<file path="config.mk">
export PLATFORM = ihp-sg13g2
export DESIGN_NAME = pkt_demux
export DESIGN_NICKNAME = d
export VERILOG_FILES = /design/src/rtl/noc_pkg.sv /design/src/rtl/flit_fifo.sv /design/src/rtl/pkt_demux.sv
export SDC_FILE = /design/constraint.sdc
export NUM_CORES = 1
export LEC_CHECK = 0
export BUFFER_PORTS_ARGS = -buffer_cell sg13g2_buf_1
export CAP_MARGIN = 5
export CORE_MARGIN = 35
export CORE_UTILIZATION = 50
export CTS_BUF_LIST = sg13g2_buf_16
export CTS_CLUSTER_DIAMETER = 30
export CTS_CLUSTER_SIZE = 5
export DETAILED_ROUTE_END_ITERATION = 12
export PLACE_DENSITY_LB_ADDON = 0.15
export SLEW_MARGIN = 20
export SYNTH_ARGS = -nofsm -noshare
export SYNTH_HDL_FRONTEND = slang
export SYNTH_SLANG_ARGS = --single-unit
</file>
<file path="constraint.sdc">
create_clock -name clk -period 1.7 [get_ports clk]
set_input_delay 0.17 -clock clk [delete_from_list [all_inputs] [get_ports clk]]
set_output_delay 0.17 -clock clk [all_outputs]
set_load 0.01 [all_outputs]
</file>
<file path="src/rtl/noc_pkg.sv">
// noc_pkg: shared flit type encodings, width defaults and demux FSM states
package noc_pkg;
    localparam int DATAW_DEF = 66;
    localparam int VCHW_DEF = 1;
    typedef enum logic [1:0] {
        FT_NONE = 2'b00,
        FT_HEAD = 2'b01,
        FT_DATA = 2'b10,
        FT_TAIL = 2'b11
    } ftype_e;
    typedef enum logic {
        IDLE = 1'b0,
        BUSY = 1'b1
    } state_e;
endpackage

</file>
<file path="src/rtl/flit_fifo.sv">
// flit_fifo: in-order flit queue with a head output that reads zero while empty
module flit_fifo #(
    parameter int W = 67,
    parameter int DEPTH = 2
) (
    input  logic         clk,
    input  logic         rst,
    input  logic         push,
    input  logic [W-1:0] din,
    input  logic         pop,
    output logic         full,
    output logic         empty,
    output logic [W-1:0] dout
);
    localparam int AW = $clog2(DEPTH);
    logic [W-1:0] mem_q [DEPTH];
    logic [W-1:0] mem_d [DEPTH];
    logic [AW-1:0] wr_q, wr_d, rd_q, rd_d;
    logic [AW:0] cnt_q, cnt_d;
    logic do_push, do_pop;
    assign full = cnt_q == (AW+1)'(DEPTH);
    assign empty = cnt_q == '0;
    assign dout = empty ? '0 : mem_q[rd_q];
    // pointer and occupancy update; a full queue refuses pushes even while popping
    always_comb begin
        do_push = push && !full;
        do_pop = pop && !empty;
        mem_d = mem_q;
        if (do_push) mem_d[wr_q] = din;
        wr_d = wr_q + AW'(do_push);
        rd_d = rd_q + AW'(do_pop);
        cnt_d = cnt_q + (AW+1)'(do_push) - (AW+1)'(do_pop);
    end
    // storage needs no reset because the head output is gated by empty
    always_ff @(posedge clk) begin
        if (rst) begin
            wr_q <= '0;
            rd_q <= '0;
            cnt_q <= '0;
        end else begin
            wr_q <= wr_d;
            rd_q <= rd_d;
            cnt_q <= cnt_d;
        end
        mem_q <= mem_d;
    end
endmodule

</file>
<file path="src/rtl/pkt_demux.sv">
// pkt_demux: steers HEAD..TAIL packets to one of two output FIFOs chosen by the HEAD payload bit 0
module pkt_demux
    import noc_pkg::*;
#(
    parameter int DATAW = DATAW_DEF,
    parameter int VCHW = VCHW_DEF,
    parameter int DEPTH = 2
) (
    input  logic             clk,
    input  logic             rst,
    input  logic [DATAW-1:0] idata,
    input  logic             ivalid,
    input  logic [VCHW-1:0]  ivch,
    output logic             iready,
    output logic [DATAW-1:0] odata_0,
    output logic             ovalid_0,
    output logic [VCHW-1:0]  ovch_0,
    input  logic             oready_0,
    output logic [DATAW-1:0] odata_1,
    output logic             ovalid_1,
    output logic [VCHW-1:0]  ovch_1,
    input  logic             oready_1,
    output logic [15:0]      pkt_cnt_0,
    output logic [15:0]      pkt_cnt_1,
    output logic             err
);
    localparam int FW = DATAW + VCHW;
    state_e state_q, state_d;
    logic dport_q, dport_d, err_q, err_d;
    logic [VCHW-1:0] vch_q, vch_d, push_vch;
    logic [15:0] cnt0_q, cnt0_d, cnt1_q, cnt1_d;
    ftype_e ftype;
    logic bad, tgt, acc, push;
    logic [1:0] full, empty, pop;
    logic [FW-1:0] dout0, dout1;
    assign ftype = ftype_e'(idata[DATAW-1 -: 2]);
    assign {ovch_0, odata_0} = dout0;
    assign {ovch_1, odata_1} = dout1;
    assign ovalid_0 = !empty[0];
    assign ovalid_1 = !empty[1];
    assign pkt_cnt_0 = cnt0_q;
    assign pkt_cnt_1 = cnt1_q;
    assign err = err_q;
    // protocol decode, handshake, FSM next state and TAIL-pop counting
    always_comb begin
        bad = (state_q == IDLE) ? (ftype == FT_DATA || ftype == FT_TAIL) : (ftype == FT_HEAD);
        tgt = (state_q == IDLE) ? idata[0] : dport_q;
        iready = rst ? 1'b0 : (ftype == FT_NONE || bad) ? 1'b1 : !full[tgt];
        acc = ivalid && iready;
        push = acc && !bad && ftype != FT_NONE;
        push_vch = (ftype == FT_HEAD) ? ivch : vch_q;
        state_d = (push && ftype == FT_HEAD) ? BUSY : (push && ftype == FT_TAIL) ? IDLE : state_q;
        dport_d = (push && ftype == FT_HEAD) ? idata[0] : dport_q;
        vch_d = (push && ftype == FT_HEAD) ? ivch : vch_q;
        err_d = acc && bad;
        pop = {ovalid_1 && oready_1, ovalid_0 && oready_0};
        cnt0_d = (pop[0] && ftype_e'(odata_0[DATAW-1 -: 2]) == FT_TAIL && cnt0_q != 16'hFFFF) ? cnt0_q + 16'd1 : cnt0_q;
        cnt1_d = (pop[1] && ftype_e'(odata_1[DATAW-1 -: 2]) == FT_TAIL && cnt1_q != 16'hFFFF) ? cnt1_q + 16'd1 : cnt1_q;
    end
    // FSM, latches, error pulse and packet counters
    always_ff @(posedge clk) begin
        if (rst) begin
            state_q <= IDLE;
            dport_q <= 1'b0;
            vch_q <= '0;
            err_q <= 1'b0;
            cnt0_q <= '0;
            cnt1_q <= '0;
        end else begin
            state_q <= state_d;
            dport_q <= dport_d;
            vch_q <= vch_d;
            err_q <= err_d;
            cnt0_q <= cnt0_d;
            cnt1_q <= cnt1_d;
        end
    end
    flit_fifo #(.W(FW), .DEPTH(DEPTH)) u_fifo0 (
        .clk(clk), .rst(rst), .push(push && !tgt), .din({push_vch, idata}),
        .pop(oready_0), .full(full[0]), .empty(empty[0]), .dout(dout0)
    );
    flit_fifo #(.W(FW), .DEPTH(DEPTH)) u_fifo1 (
        .clk(clk), .rst(rst), .push(push && tgt), .din({push_vch, idata}),
        .pop(oready_1), .full(full[1]), .empty(empty[1]), .dout(dout1)
    );
endmodule

</file>
==> results of run 1 <==
-- kinds of logic (layout without fill, tap and decap cells) --
group	after synthesis	after routing	share of synthesized area
xor+xnor	19	19	0.01032
buf+inv	116	585	0.04435
other cells	1	312	0.0002716
mux	281	281	0.1909
simple gates	390	390	0.1256
flops	312	312	0.5721
compound gates	164	164	0.05643
-- how the worst max path moves through the flow --
stage                            start                           end  slack (ns)  depth (start not counted)
4_1_cts        u_fifo1.rd_q$_SDFF_PP0_                    odata_1[7]       -0.03                          7
3_3_place_gp                 idata[65]  u_fifo1.mem_q[102]$_DFFE_PP_      -0.007                          8
6_report       u_fifo0.rd_q$_SDFF_PP0_                   odata_0[24]        0.14                          7
5_1_grt        u_fifo0.rd_q$_SDFF_PP0_                   odata_0[34]       0.002                          7
3_5_place_dp                 idata[65]   u_fifo1.mem_q[98]$_DFFE_PP_       -0.05                          8
2_1_floorplan                idata[65]   u_fifo1.mem_q[36]$_DFFE_PP_        0.42                         10
-- registers in the layout, indices dropped and copies added (netlist names), 2 cells and up --
| name | flops |
|---|---|
| pkt_cnt_1 | 16 |
| u_fifo1.mem_q | 134 |
| pkt_cnt_0 | 16 |
| u_fifo0.mem_q | 134 |
| u_fifo0.cnt_q | 2 |
| u_fifo1.cnt_q | 2 |
-- power by group through the flow --
stage / clock (W) / combinational [W] / sequential, W
after global placement: 0 / 0.00131 / 0.0119
after detailed placement: 0 / 0.00135 / 0.0119
final: 0.0133 / 0.00139 / 0.0119
after floorplan: 0 / 0.00106 / 0.0118
after global routing: 0.0138 / 0.00154 / 0.0119
after CTS: 0.0134 / 0.00138 / 0.0119
-- repair_timing --
| action | 4_1_cts | 5_1_grt |
|---|---|---|
| endpoints found under the setup margin | 48 | 58 |
| pin swaps | 2 | 1 |
| gates cloned | 0 | 0 |
| setup buffers | 4 | 1 |
| gates resized for setup | 9 | 22 |
-- through the flow --
| step | worst slack, ns | cell area, um^2 |
|---|---|---|
| 3_3_place_gp | -0.007351 | 30810 |
| 2_1_floorplan | 0.4245 | 28970 |
| 6_report | 0.1395 | 36560 |
| 5_1_grt | 0.001521 | 36560 |
| 3_5_place_dp | -0.04624 | 30810 |
| 4_1_cts | -0.03108 | 36500 |
-- final cells by class --
cell class                      instances  area (um^2)
Fill cell                            2326        15810
Sequential cell                       312        15290
Multi-Input combinational cell        854        10240
Clock buffer                          113         5126
Timing Repair Buffer                  382         3034
Tie cell                              312         2264
Clock inverter                         72        508.0
Inverter                               18        97.98
-- per-layer routing --
metal / up-vias / track usage
Metal1: 5810 / -
Metal2: 4703 / 0.1959
Metal3: 90 / 0.1308
Metal4: 0 / 0.0008440
Metal5: - / 0
-- cells in the final DEF, fill, tap and decap left out, drive strengths merged, types with 14 or more instances in the layout --
master,synthesis,layout
buf,98,495
tiehi,1,312
dfrbpq,312,312
mux2,281,281
a21oi,152,152
nand2,136,136
nand2b,132,132
inv,18,90
nor2,38,38
and2,14,14
==> flow_metrics.env, run 1 <==
export IMPL_synthesis_instances=1283
export IMPL_timing_final_setup_violations=0
export IMPL_timing_hold_ws_ns=0.08635
export IMPL_place_detailed_hpwl_mm=43.65
export IMPL_flow_area_growth_from_synthesis_pct=36.84
export IMPL_cts_sink_count=312
export IMPL_holdCritPathClass="input port to register"
export IMPL_grtUsageTotal=0.08030
export IMPL_synth_most_common_cell="sg13g2_dfrbpq_1"
export IMPL_avgSynthCellArea_um2=20.82
export IMPL_cp_end_kind="output port"
export IMPL_power_combinational_fraction=0.052
export IMPL_critical_path_slowest_cell="sg13g2_dfrbpq_2"
export IMPL_critical_path_reg2reg_endpoint="pkt_cnt_0[1]$_SDFFE_PP0P_"
export IMPL_drt_first_pass_iters=4
export IMPL_wl_metal4_um=819
export IMPL_worstPathArrival_ns=1.39
export IMPL_metal2_length_mm=30.58
export IMPL_synth_area_leaders="sg13g2_dfrbpq_1 (57%), sg13g2_mux2_1 (19%), sg13g2_a21oi_1 (5.2%), sg13g2_nand2b_1 (4.5%), sg13g2_nand2_1 (3.7%)"
export IMPL_synth_seq_cells=312
export IMPL_grt_setup_unrepaired="false"
export IMPL_synth_flop_cell="sg13g2_dfrbpq_1"
export IMPL_post_synth_top_area_fraction=0.5721
export IMPL_relative_slew_slack=0.8401
export IMPL_layoutNonFillerInstCount=2063
export IMPL_finalWeightedCongestion=0.5555
export IMPL_clk_root_buf="sg13g2_buf_16"
export IMPL_route_detailed_vias_per_inst=5.140
export IMPL_finalHoldViolations=0
export IMPL_portBuffers=241
export IMPL_dpl_cell_count=1873
export IMPL_cts_path_max_buffers=3
export IMPL_dr_wl_metal3_mm=25.28
export IMPL_max_freq_mhz=640.8
export IMPL_grt_remaining_overflow=0
export IMPL_yosys_cell_types_count=32
export IMPL_detail_route_iter0_violations=457
export IMPL_max_cap_violations=0
export IMPL_core_area_mm2=0.05236
export IMPL_cts_tree="built"
export IMPL_worst_path_dominant_cell_family="buffers and inverters"
export IMPL_reg2reg_depth=8
export IMPL_first_global_vias=11560
export IMPL_timing_setup_critical_path_class="register to output port"
export IMPL_regToRegSetupSlack_ns=0.16
export IMPL_nNetsFinal=2065
export IMPL_r2r_start="u_fifo0.cnt_q[0]$_SDFF_PP0_"
export IMPL_net_switching_power_w=0.004495
export IMPL_tritoncts_num_buffers=113
export IMPL_drive_gt1_frac=0.1052
export IMPL_post_route_min_period_ns=1.561
export IMPL_final_antenna_net_count=0
export IMPL_dr_total_vias=10600
export IMPL_worstMarginPinSlew_ns=0.4009
export IMPL_route_detailed_drc=0
export IMPL_seq_area_frac_synth=0.5721
export IMPL_num_antenna_cells=0
export IMPL_setup_tns_final_ns=0
export IMPL_die_width_um=301.2
export IMPL_timing_critical_path_buf_inv=5
export IMPL_share_seq_of_total_power=0.447
export IMPL_cp_common_cell="sg13g2_buf_1"
export IMPL_fanout_violations=1
export IMPL_worstSetupStartpointType="register"
export IMPL_routedWlPerCell_um=27.48
export IMPL_synth_largest_area_cell="sg13g2_dfrbpq_1"
export IMPL_clkLatencyLatePin_ns=0.32
export IMPL_crit_path_cell_chain="buf_4, buf_1, buf_1, buf_2, nand2_1, a21oi_1, buf_1"
export IMPL_total_power_w=0.02657
export IMPL_crit_required_ns=1.53
export IMPL_netSwitchingFraction=0.1692
export IMPL_power_density_cell_area_mw_per_mm2=726.7
export IMPL_power_frac_clock=0.501
export IMPL_n_tap_cell=0
export IMPL_synth_warnings=1
export IMPL_rows=60
export IMPL_min_to="vch_q$_SDFFE_PP0P_"
export IMPL_synth_cell_area_mm2=0.02672
export IMPL_critPathMaxFanout=7
export IMPL_pin_count_of_the_biggest_net_entering_global_routing=17
export IMPL_utilization_after_layout=0.6982
export IMPL_fp_dieH_um=301.2
export IMPL_top_signal_layer_used="Metal4"
export IMPL_path_clk_slew_ns=0.02
export IMPL_ir_worst_vdd_v=0.01319
export IMPL_wirelength_mm=56.68
export IMPL_outcome="finished, violations left"
export IMPL_hold_path_cells=2
export IMPL_grt_pass1_wl_mm=84.10
export IMPL_htree_levels=4
export IMPL_worstHoldStart="ivch"
export IMPL_dieArea_mm2=0.09070
export IMPL_violations_in_the_final_reports="fanout limit"
export IMPL_part_of_the_cycle_the_worst_path_needs=0.9180
export IMPL_maxSlewViolCount=0
export IMPL_fin_worst_skew_ns=0.008469
export IMPL_internal_power_w=0.02207
export IMPL_io_pins=242
export IMPL_synth_top_cells_by_count="sg13g2_dfrbpq_1 (312), sg13g2_mux2_1 (280), sg13g2_a21oi_1 (152)"
export IMPL_grt_antenna_before_repair=0
export IMPL_hold_buffers=0
export IMPL_cellLeakagePower_nw=1286
export IMPL_initial_util=0.5102
export IMPL_critical_path_max_stage_delay_ns=0.25
No activity file was read; power rests on OpenSTA's default activity.
==> inputs of run 2 (changes only) <==
--- a/config.mk
+++ b/config.mk
@@ -9,12 +9,12 @@
 export CAP_MARGIN = 5
 export CORE_MARGIN = 35
 export CORE_UTILIZATION = 50
-export CTS_BUF_LIST = sg13g2_buf_16
+export CTS_BUF_LIST = sg13g2_buf_4
 export CTS_CLUSTER_DIAMETER = 30
 export CTS_CLUSTER_SIZE = 5
 export DETAILED_ROUTE_END_ITERATION = 12
 export PLACE_DENSITY_LB_ADDON = 0.15
-export SLEW_MARGIN = 20
+export SLEW_MARGIN = 10
 export SYNTH_ARGS = -nofsm -noshare
 export SYNTH_HDL_FRONTEND = slang
 export SYNTH_SLANG_ARGS = --single-unit
==> run 2 against run 1 <==
Net effect:
- utilization down 4.3 points
- critical path depth down 1
- first-iteration DRC count down 7.7%
- the flow still finishes with violations (fanout limit)
- flip-flop and latch count unchanged
- routed wire length down 1.6%
- setup slack better by 0.0094 ns
==> flow_metrics.env, run 2 (synthesis gave the netlist of run 1 again) <==
export IMPL_critPathMaxFanout=8
export IMPL_metal2_length_mm=29.80
export IMPL_finalHoldViolations=0
export IMPL_power_frac_clock=0.266
export IMPL_timing_final_setup_violations=0
export IMPL_worstSetupStartpointType="register"
export IMPL_worstMarginPinSlew_ns=0.3934
export IMPL_io_pins=242
export IMPL_fp_dieH_um=301.2
export IMPL_rows=60
export IMPL_mostFrequentLayoutCells="sg13g2_tiehi (312), sg13g2_buf_1 (309), sg13g2_dfrbpq_1 (306), sg13g2_mux2_1 (280), sg13g2_a21oi_1 (151)"
export IMPL_routedWlPerCell_um=26.16
export IMPL_drive_gt1_frac=0.1163
export IMPL_timing_hold_ws_ns=0.03831
export IMPL_initial_util=0.5102
export IMPL_violations_in_the_final_reports="fanout limit"
export IMPL_outcome="finished, violations left"
export IMPL_ir_worst_vdd_v=0.01220
export IMPL_max_freq_mhz=644.7
export IMPL_dieArea_mm2=0.09070
export IMPL_post_place_setup_slack_ns=-0.04624
export IMPL_clkLatencyLatePin_ns=0.44
export IMPL_max_cap_violations=0
export IMPL_fin_worst_skew_ns=0.02181
export IMPL_share_seq_of_total_power=0.653
export IMPL_worstHoldStart="idata[65]"
export IMPL_worstPathArrival_ns=1.38
export IMPL_htree_levels=4
export IMPL_place_detailed_hpwl_mm=43.65
export IMPL_final_antenna_net_count=0
export IMPL_cts_sink_count=312
export IMPL_first_global_vias=11710
export IMPL_fanout_violations=1
export IMPL_cp_end_kind="output port"
export IMPL_power_combinational_fraction=0.081
export IMPL_cellLeakagePower_nw=1324
export IMPL_grt_setup_unrepaired="false"
export IMPL_hold_path_cells=2
export IMPL_path_clk_slew_ns=0.04
export IMPL_wirelength_mm=55.80
export IMPL_timing_setup_critical_path_class="register to output port"
export IMPL_net_switching_power_w=0.003179
export IMPL_total_power_w=0.01811
export IMPL_grt_remaining_overflow=0
export IMPL_postLayoutSetupSlackWorst_ns=0.1489
export IMPL_dr_total_vias=10790
export IMPL_min_to="u_fifo0.mem_q[65]$_DFFE_PP_"
export IMPL_cts_path_max_buffers=3
export IMPL_die_width_um=301.2
export IMPL_relative_slew_slack=0.8431
export IMPL_detail_route_iter0_violations=422
export IMPL_maxSlewViolCount=0
export IMPL_grtUsageTotal=0.07897
export IMPL_holdCritPathClass="input port to register"
export IMPL_dpl_cell_count=1873
export IMPL_layoutNonFillerInstCount=2133
export IMPL_core_area_mm2=0.05236
export IMPL_num_antenna_cells=0
export IMPL_n_tap_cell=0
export IMPL_power_density_cell_area_mw_per_mm2=527.9
export IMPL_reg2reg_depth=8
export IMPL_drt_first_pass_iters=4
export IMPL_finalWeightedCongestion=0.5555
export IMPL_internal_power_w=0.01493
export IMPL_crit_required_ns=1.53
export IMPL_portBuffers=241
export IMPL_route_detailed_vias_per_inst=5.059
export IMPL_layout_top_registers="u_fifo0.mem_q: 134 flops, u_fifo1.mem_q: 134 flops"
export IMPL_pin_count_of_the_biggest_net_entering_global_routing=17
export IMPL_grt_antenna_before_repair=0
export IMPL_part_of_the_cycle_the_worst_path_needs=0.9124
export IMPL_r2r_start="state_q$_SDFFE_PP0P_"
export IMPL_flow_area_growth_from_synthesis_pct=28.43
export IMPL_critical_path_reg2reg_endpoint="u_fifo1.mem_q[124]$_DFFE_PP_"
export IMPL_final_fill_count=2566
export IMPL_grt_pass1_wl_mm=83.16
export IMPL_wl_metal4_um=571
export IMPL_mostFrequentLayoutCell="sg13g2_tiehi"
export IMPL_nNetsFinal=2135
export IMPL_tritoncts_num_buffers=113
export IMPL_clk_root_buf="sg13g2_buf_4"
export IMPL_dr_wl_metal3_mm=25.43
export IMPL_regToRegSetupSlack_ns=0.18
export IMPL_route_detailed_drc=0
export IMPL_cts_tree="built"
export IMPL_post_route_min_period_ns=1.551
export IMPL_netSwitchingFraction=0.1755
-- run 2: worst max path at each step --
stage,from,to,slack [ns],depth (start not counted)
3_5_place_dp,idata[65],u_fifo1.mem_q[98]$_DFFE_PP_,-0.05,8
5_1_grt,u_fifo0.rd_q$_SDFF_PP0_,odata_0[28],0.002,7
6_report,u_fifo1.cnt_q[0]$_SDFF_PP0_,odata_1[56],0.15,6
3_3_place_gp,idata[65],u_fifo1.mem_q[102]$_DFFE_PP_,-0.007,8
2_1_floorplan,idata[65],u_fifo1.mem_q[36]$_DFFE_PP_,0.42,10
4_1_cts,u_fifo1.cnt_q[0]$_SDFF_PP0_,odata_1[5],0.008,7
-- run 2: per-stage QoR --
stage          area (um^2)  TNS (ns)    util
2_1_floorplan        28970         0       -
3_3_place_gp         30810  -0.03621  0.5885
3_5_place_dp         30810   -0.3160  0.5885
4_1_cts              34070         0  0.6507
5_1_grt              34310         0  0.6553
6_report             34310         0  0.6553
-- run 2: area by class of cell --
type | instances | area [um^2] | share of cell area
Multi-Input combinational cell | 854 | 10250 | 0.2986
Inverter | 18 | 97.98 | 0.002855
Timing Repair Buffer | 452 | 4260 | 0.1242
Clock inverter | 72 | 508.0 | 0.01481
Clock buffer | 113 | 1640 | 0.04780
Tie cell | 312 | 2264 | 0.06599
Sequential cell | 312 | 15300 | 0.4458
-- run 2: critical path, stage by stage (launching register included) --
cell and delay [ns]:
sg13g2_dfrbpq_2 0.21, sg13g2_nor2_2 0.07, sg13g2_buf_2 0.16, sg13g2_buf_1 0.16
sg13g2_buf_2 0.16, sg13g2_a21oi_1 0.07, sg13g2_buf_1 0.12
-- run 2: power by group through the flow --
stage	Combinational, W	Clock (W)	Sequential [W]
after floorplan	0.00106	0	0.0118
after global placement	0.00131	0	0.0119
after detailed placement	0.00135	0	0.0119
after CTS	0.00146	0.00487	0.0118
after global routing	0.00164	0.00525	0.0119
final	0.00147	0.00482	0.0118
-- run 2: timing repair --
item,in CTS,in global routing
setup buffers,7,4
pin swaps,2,1
setup endpoints to repair,93,79
cloned,0,0
hold buffers,61,4
endpoints found under the hold margin,225,12
resized for setup,26,47
-- run 2: routing by layer --
metal   track usage  share of wire
Metal5            0              0
Metal4    0.0005627          0.010
Metal3       0.1320           0.46
Metal2       0.1886           0.53
==> inputs of run 3 (changes only) <==
--- a/config.mk
+++ b/config.mk
@@ -13,7 +13,7 @@
 export CTS_CLUSTER_DIAMETER = 30
 export CTS_CLUSTER_SIZE = 5
 export DETAILED_ROUTE_END_ITERATION = 12
-export PLACE_DENSITY_LB_ADDON = 0.15
+export PLACE_DENSITY = 0.84
 export SLEW_MARGIN = 10
 export SYNTH_ARGS = -nofsm -noshare
 export SYNTH_HDL_FRONTEND = slang
==> run 3 against run 2 <==
Net effect:
- the run still ends with fanout limit unresolved
- design area fell by 0.57%
- total power is essentially flat
- setup slack worse by 0.030 ns
- first-iteration DRC count rose by 57%
- flip-flop and latch count is the same
- sequential power barely moved
- critical path type is now input port to register
- critical endpoint is now u_fifo1.mem_q[9]$_DFFE_PP_
- largest power group unchanged
- highest routed layer is now Metal5
==> flow_metrics.env, run 3 (synthesis gave the netlist of run 1 again) <==
export IMPL_power_combinational_fraction=0.083
export IMPL_route_detailed_vias_per_inst=5.321
export IMPL_worstPathArrival_ns=1.89
export IMPL_clkLatencyLatePin_ns=0.43
export IMPL_grtUsageTotal=0.08260
export IMPL_io_pins=242
export IMPL_wirelength_mm=59.18
export IMPL_route_detailed_drc=0
export IMPL_fp_dieH_um=301.2
export IMPL_pin_count_of_the_biggest_net_entering_global_routing=17
export IMPL_setup_worst_path_start="idata[65]"
export IMPL_portBuffers=241
export IMPL_reg2reg_depth=10
export IMPL_drive_gt1_frac=0.1095
export IMPL_maxSlewViolCount=0
export IMPL_fanout_violations=1
export IMPL_post_route_min_period_ns=1.581
export IMPL_hold_path_cells=4
export IMPL_mostFrequentLayoutCell="sg13g2_tiehi"
export IMPL_worstHoldStart="oready_0"
export IMPL_flow_area_growth_from_synthesis_pct=27.69
export IMPL_r2r_start="u_fifo1.cnt_q[0]$_SDFF_PP0_"
export IMPL_ir_worst_vdd_v=0.01532
export IMPL_postLayoutSetupSlackWorst_ns=0.1186
export IMPL_finalWeightedCongestion=0.5585
export IMPL_grt_antenna_before_repair=0
export IMPL_share_seq_of_total_power=0.653
export IMPL_outcome="finished, violations left"
export IMPL_relative_slew_slack=0.8280
export IMPL_cp_end_kind="register"
export IMPL_part_of_the_cycle_the_worst_path_needs=0.9302
export IMPL_final_antenna_net_count=0
export IMPL_cts_tree="built"
export IMPL_fin_area_mm2=0.03412
export IMPL_worstMarginPinSlew_ns=0.4314
export IMPL_netSwitchingFraction=0.1784
export IMPL_initial_util=0.5102
export IMPL_rows=60
export IMPL_worstSetupStartpointType="input port"
export IMPL_clk_root_buf="sg13g2_buf_4"
export IMPL_die_width_um=301.2
export IMPL_grt_remaining_overflow=0
export IMPL_finalHoldViolations=0
export IMPL_dpl_cell_count=1867
export IMPL_crit_required_ns=2.01
export IMPL_grt_pass1_wl_mm=86.64
export IMPL_internal_power_w=0.01489
export IMPL_cts_sink_count=312
export IMPL_layout_top_registers="u_fifo0.mem_q: 134 flops, u_fifo1.mem_q: 134 flops"
export IMPL_n_tap_cell=0
export IMPL_drt_first_pass_iters=4
export IMPL_net_switching_power_w=0.003235
export IMPL_mostFrequentLayoutCells="sg13g2_tiehi (312), sg13g2_dfrbpq_1 (309), sg13g2_buf_1 (307), sg13g2_mux2_1 (280), sg13g2_a21oi_1 (150)"
export IMPL_timing_final_setup_violations=0
export IMPL_timing_hold_ws_ns=0.03984
export IMPL_nNetsFinal=2123
export IMPL_cts_path_max_buffers=3
export IMPL_placedInstanceArea_mm2=0.03072
export IMPL_max_freq_mhz=632.3
export IMPL_layoutNonFillerInstCount=2110
export IMPL_timing_setup_critical_path_class="input port to register"
export IMPL_dieArea_mm2=0.09070
export IMPL_holdCritPathClass="input port to register"
export IMPL_post_place_setup_slack_ns=0.03064
export IMPL_routedWlPerCell_um=28.05
export IMPL_first_global_vias=11690
export IMPL_power_density_cell_area_mw_per_mm2=531.4
export IMPL_path_clk_slew_ns=0.04
export IMPL_dr_total_vias=11230
export IMPL_num_antenna_cells=0
export IMPL_max_cap_violations=0
export IMPL_place_detailed_hpwl_mm=44.72
export IMPL_fin_worst_skew_ns=0.01556
export IMPL_violations_in_the_final_reports="fanout limit"
export IMPL_power_frac_clock=0.264
export IMPL_detail_route_iter0_violations=663
export IMPL_critPathMaxFanout=8
export IMPL_tritoncts_num_buffers=108
export IMPL_htree_levels=4
export IMPL_grt_setup_unrepaired="true"
export IMPL_cellLeakagePower_nw=1365
export IMPL_core_area_mm2=0.05236
run 3: cell types whose count changed in the layout (fill, tap and decap cells not counted), sizes merged:
cell         previous run  this run
buf                   500       490
dlygate4sd3            65        68
inv                    90        74
run 3: area by class of cell:
class                      count  area, um^2
clock inverter                56       411.9
fill                        2397       18250
clock buffer                 113        1640
timing repair buffer         445        4160
multi-input combinational    854       10250
inverter                      18       97.98
tie                          312        2264
sequential                   312       15290
run 3: path summary, 6_finish.rpt:
path,end,slack [ns]
worst max-delay path,u_fifo1.mem_q[9]$_DFFE_PP_,0.12
worst min-delay path,u_fifo0.cnt_q[1]$_SDFF_PP0_,0.04
worst max register to register,pkt_cnt_1[6]$_SDFFE_PP0P_,0.13
worst min register to register,pkt_cnt_1[4]$_SDFFE_PP0P_,0.30
run 3: through the flow:
step / power (W) / util / TNS [ns]
5_1_grt: 0.01874 / 0.6515 / -0.03861
4_1_cts: 0.01811 / 0.6489 / 0
6_report: 0.01813 / 0.6515 / 0
3_3_place_gp: 0.01319 / 0.5865 / 0
3_5_place_dp: 0.01329 / 0.5867 / 0
2_1_floorplan: 0.01283 / - / 0
run 3: critical path, cell delays in order:
cell and delay, ns:
sg13g2_dlygate4sd3_1 0.35, sg13g2_buf_1 0.13, sg13g2_buf_1 0.14, sg13g2_mux2_2 0.16
sg13g2_nand4_1 0.17, sg13g2_or2_1 0.16, sg13g2_buf_4 0.13, sg13g2_buf_4 0.10
sg13g2_buf_1 0.20, sg13g2_mux2_1 0.18
run 3: layer usage:
metal / vias up / wire length [um] / global-route usage
Metal1: 5906 / - / -
Metal3: 259 / 25960 / 0.1331
Metal4: 2 / 1768 / 0.001735
Metal2: 5061 / 31450 / 0.2023
Metal5: - / 1 / 0
run 3: power groups by stage:
stage / Sequential (W) / Combinational [W] / Clock, W
2_1_floorplan: 0.0118 / 0.00106 / 0
3_3_place_gp: 0.0119 / 0.00129 / 0
3_5_place_dp: 0.0119 / 0.00134 / 0
4_1_cts: 0.0118 / 0.00146 / 0.00481
5_1_grt: 0.0119 / 0.00165 / 0.00517
6_report: 0.0118 / 0.00150 / 0.00479
run 3: timing repair:
action	CTS	global route
endpoints found under the hold margin	254	0
resized for setup	23	33
pin swaps	1	3
setup buffers	3	3
hold buffers	68	0
endpoints found under the setup margin	89	78
cloned	0	0
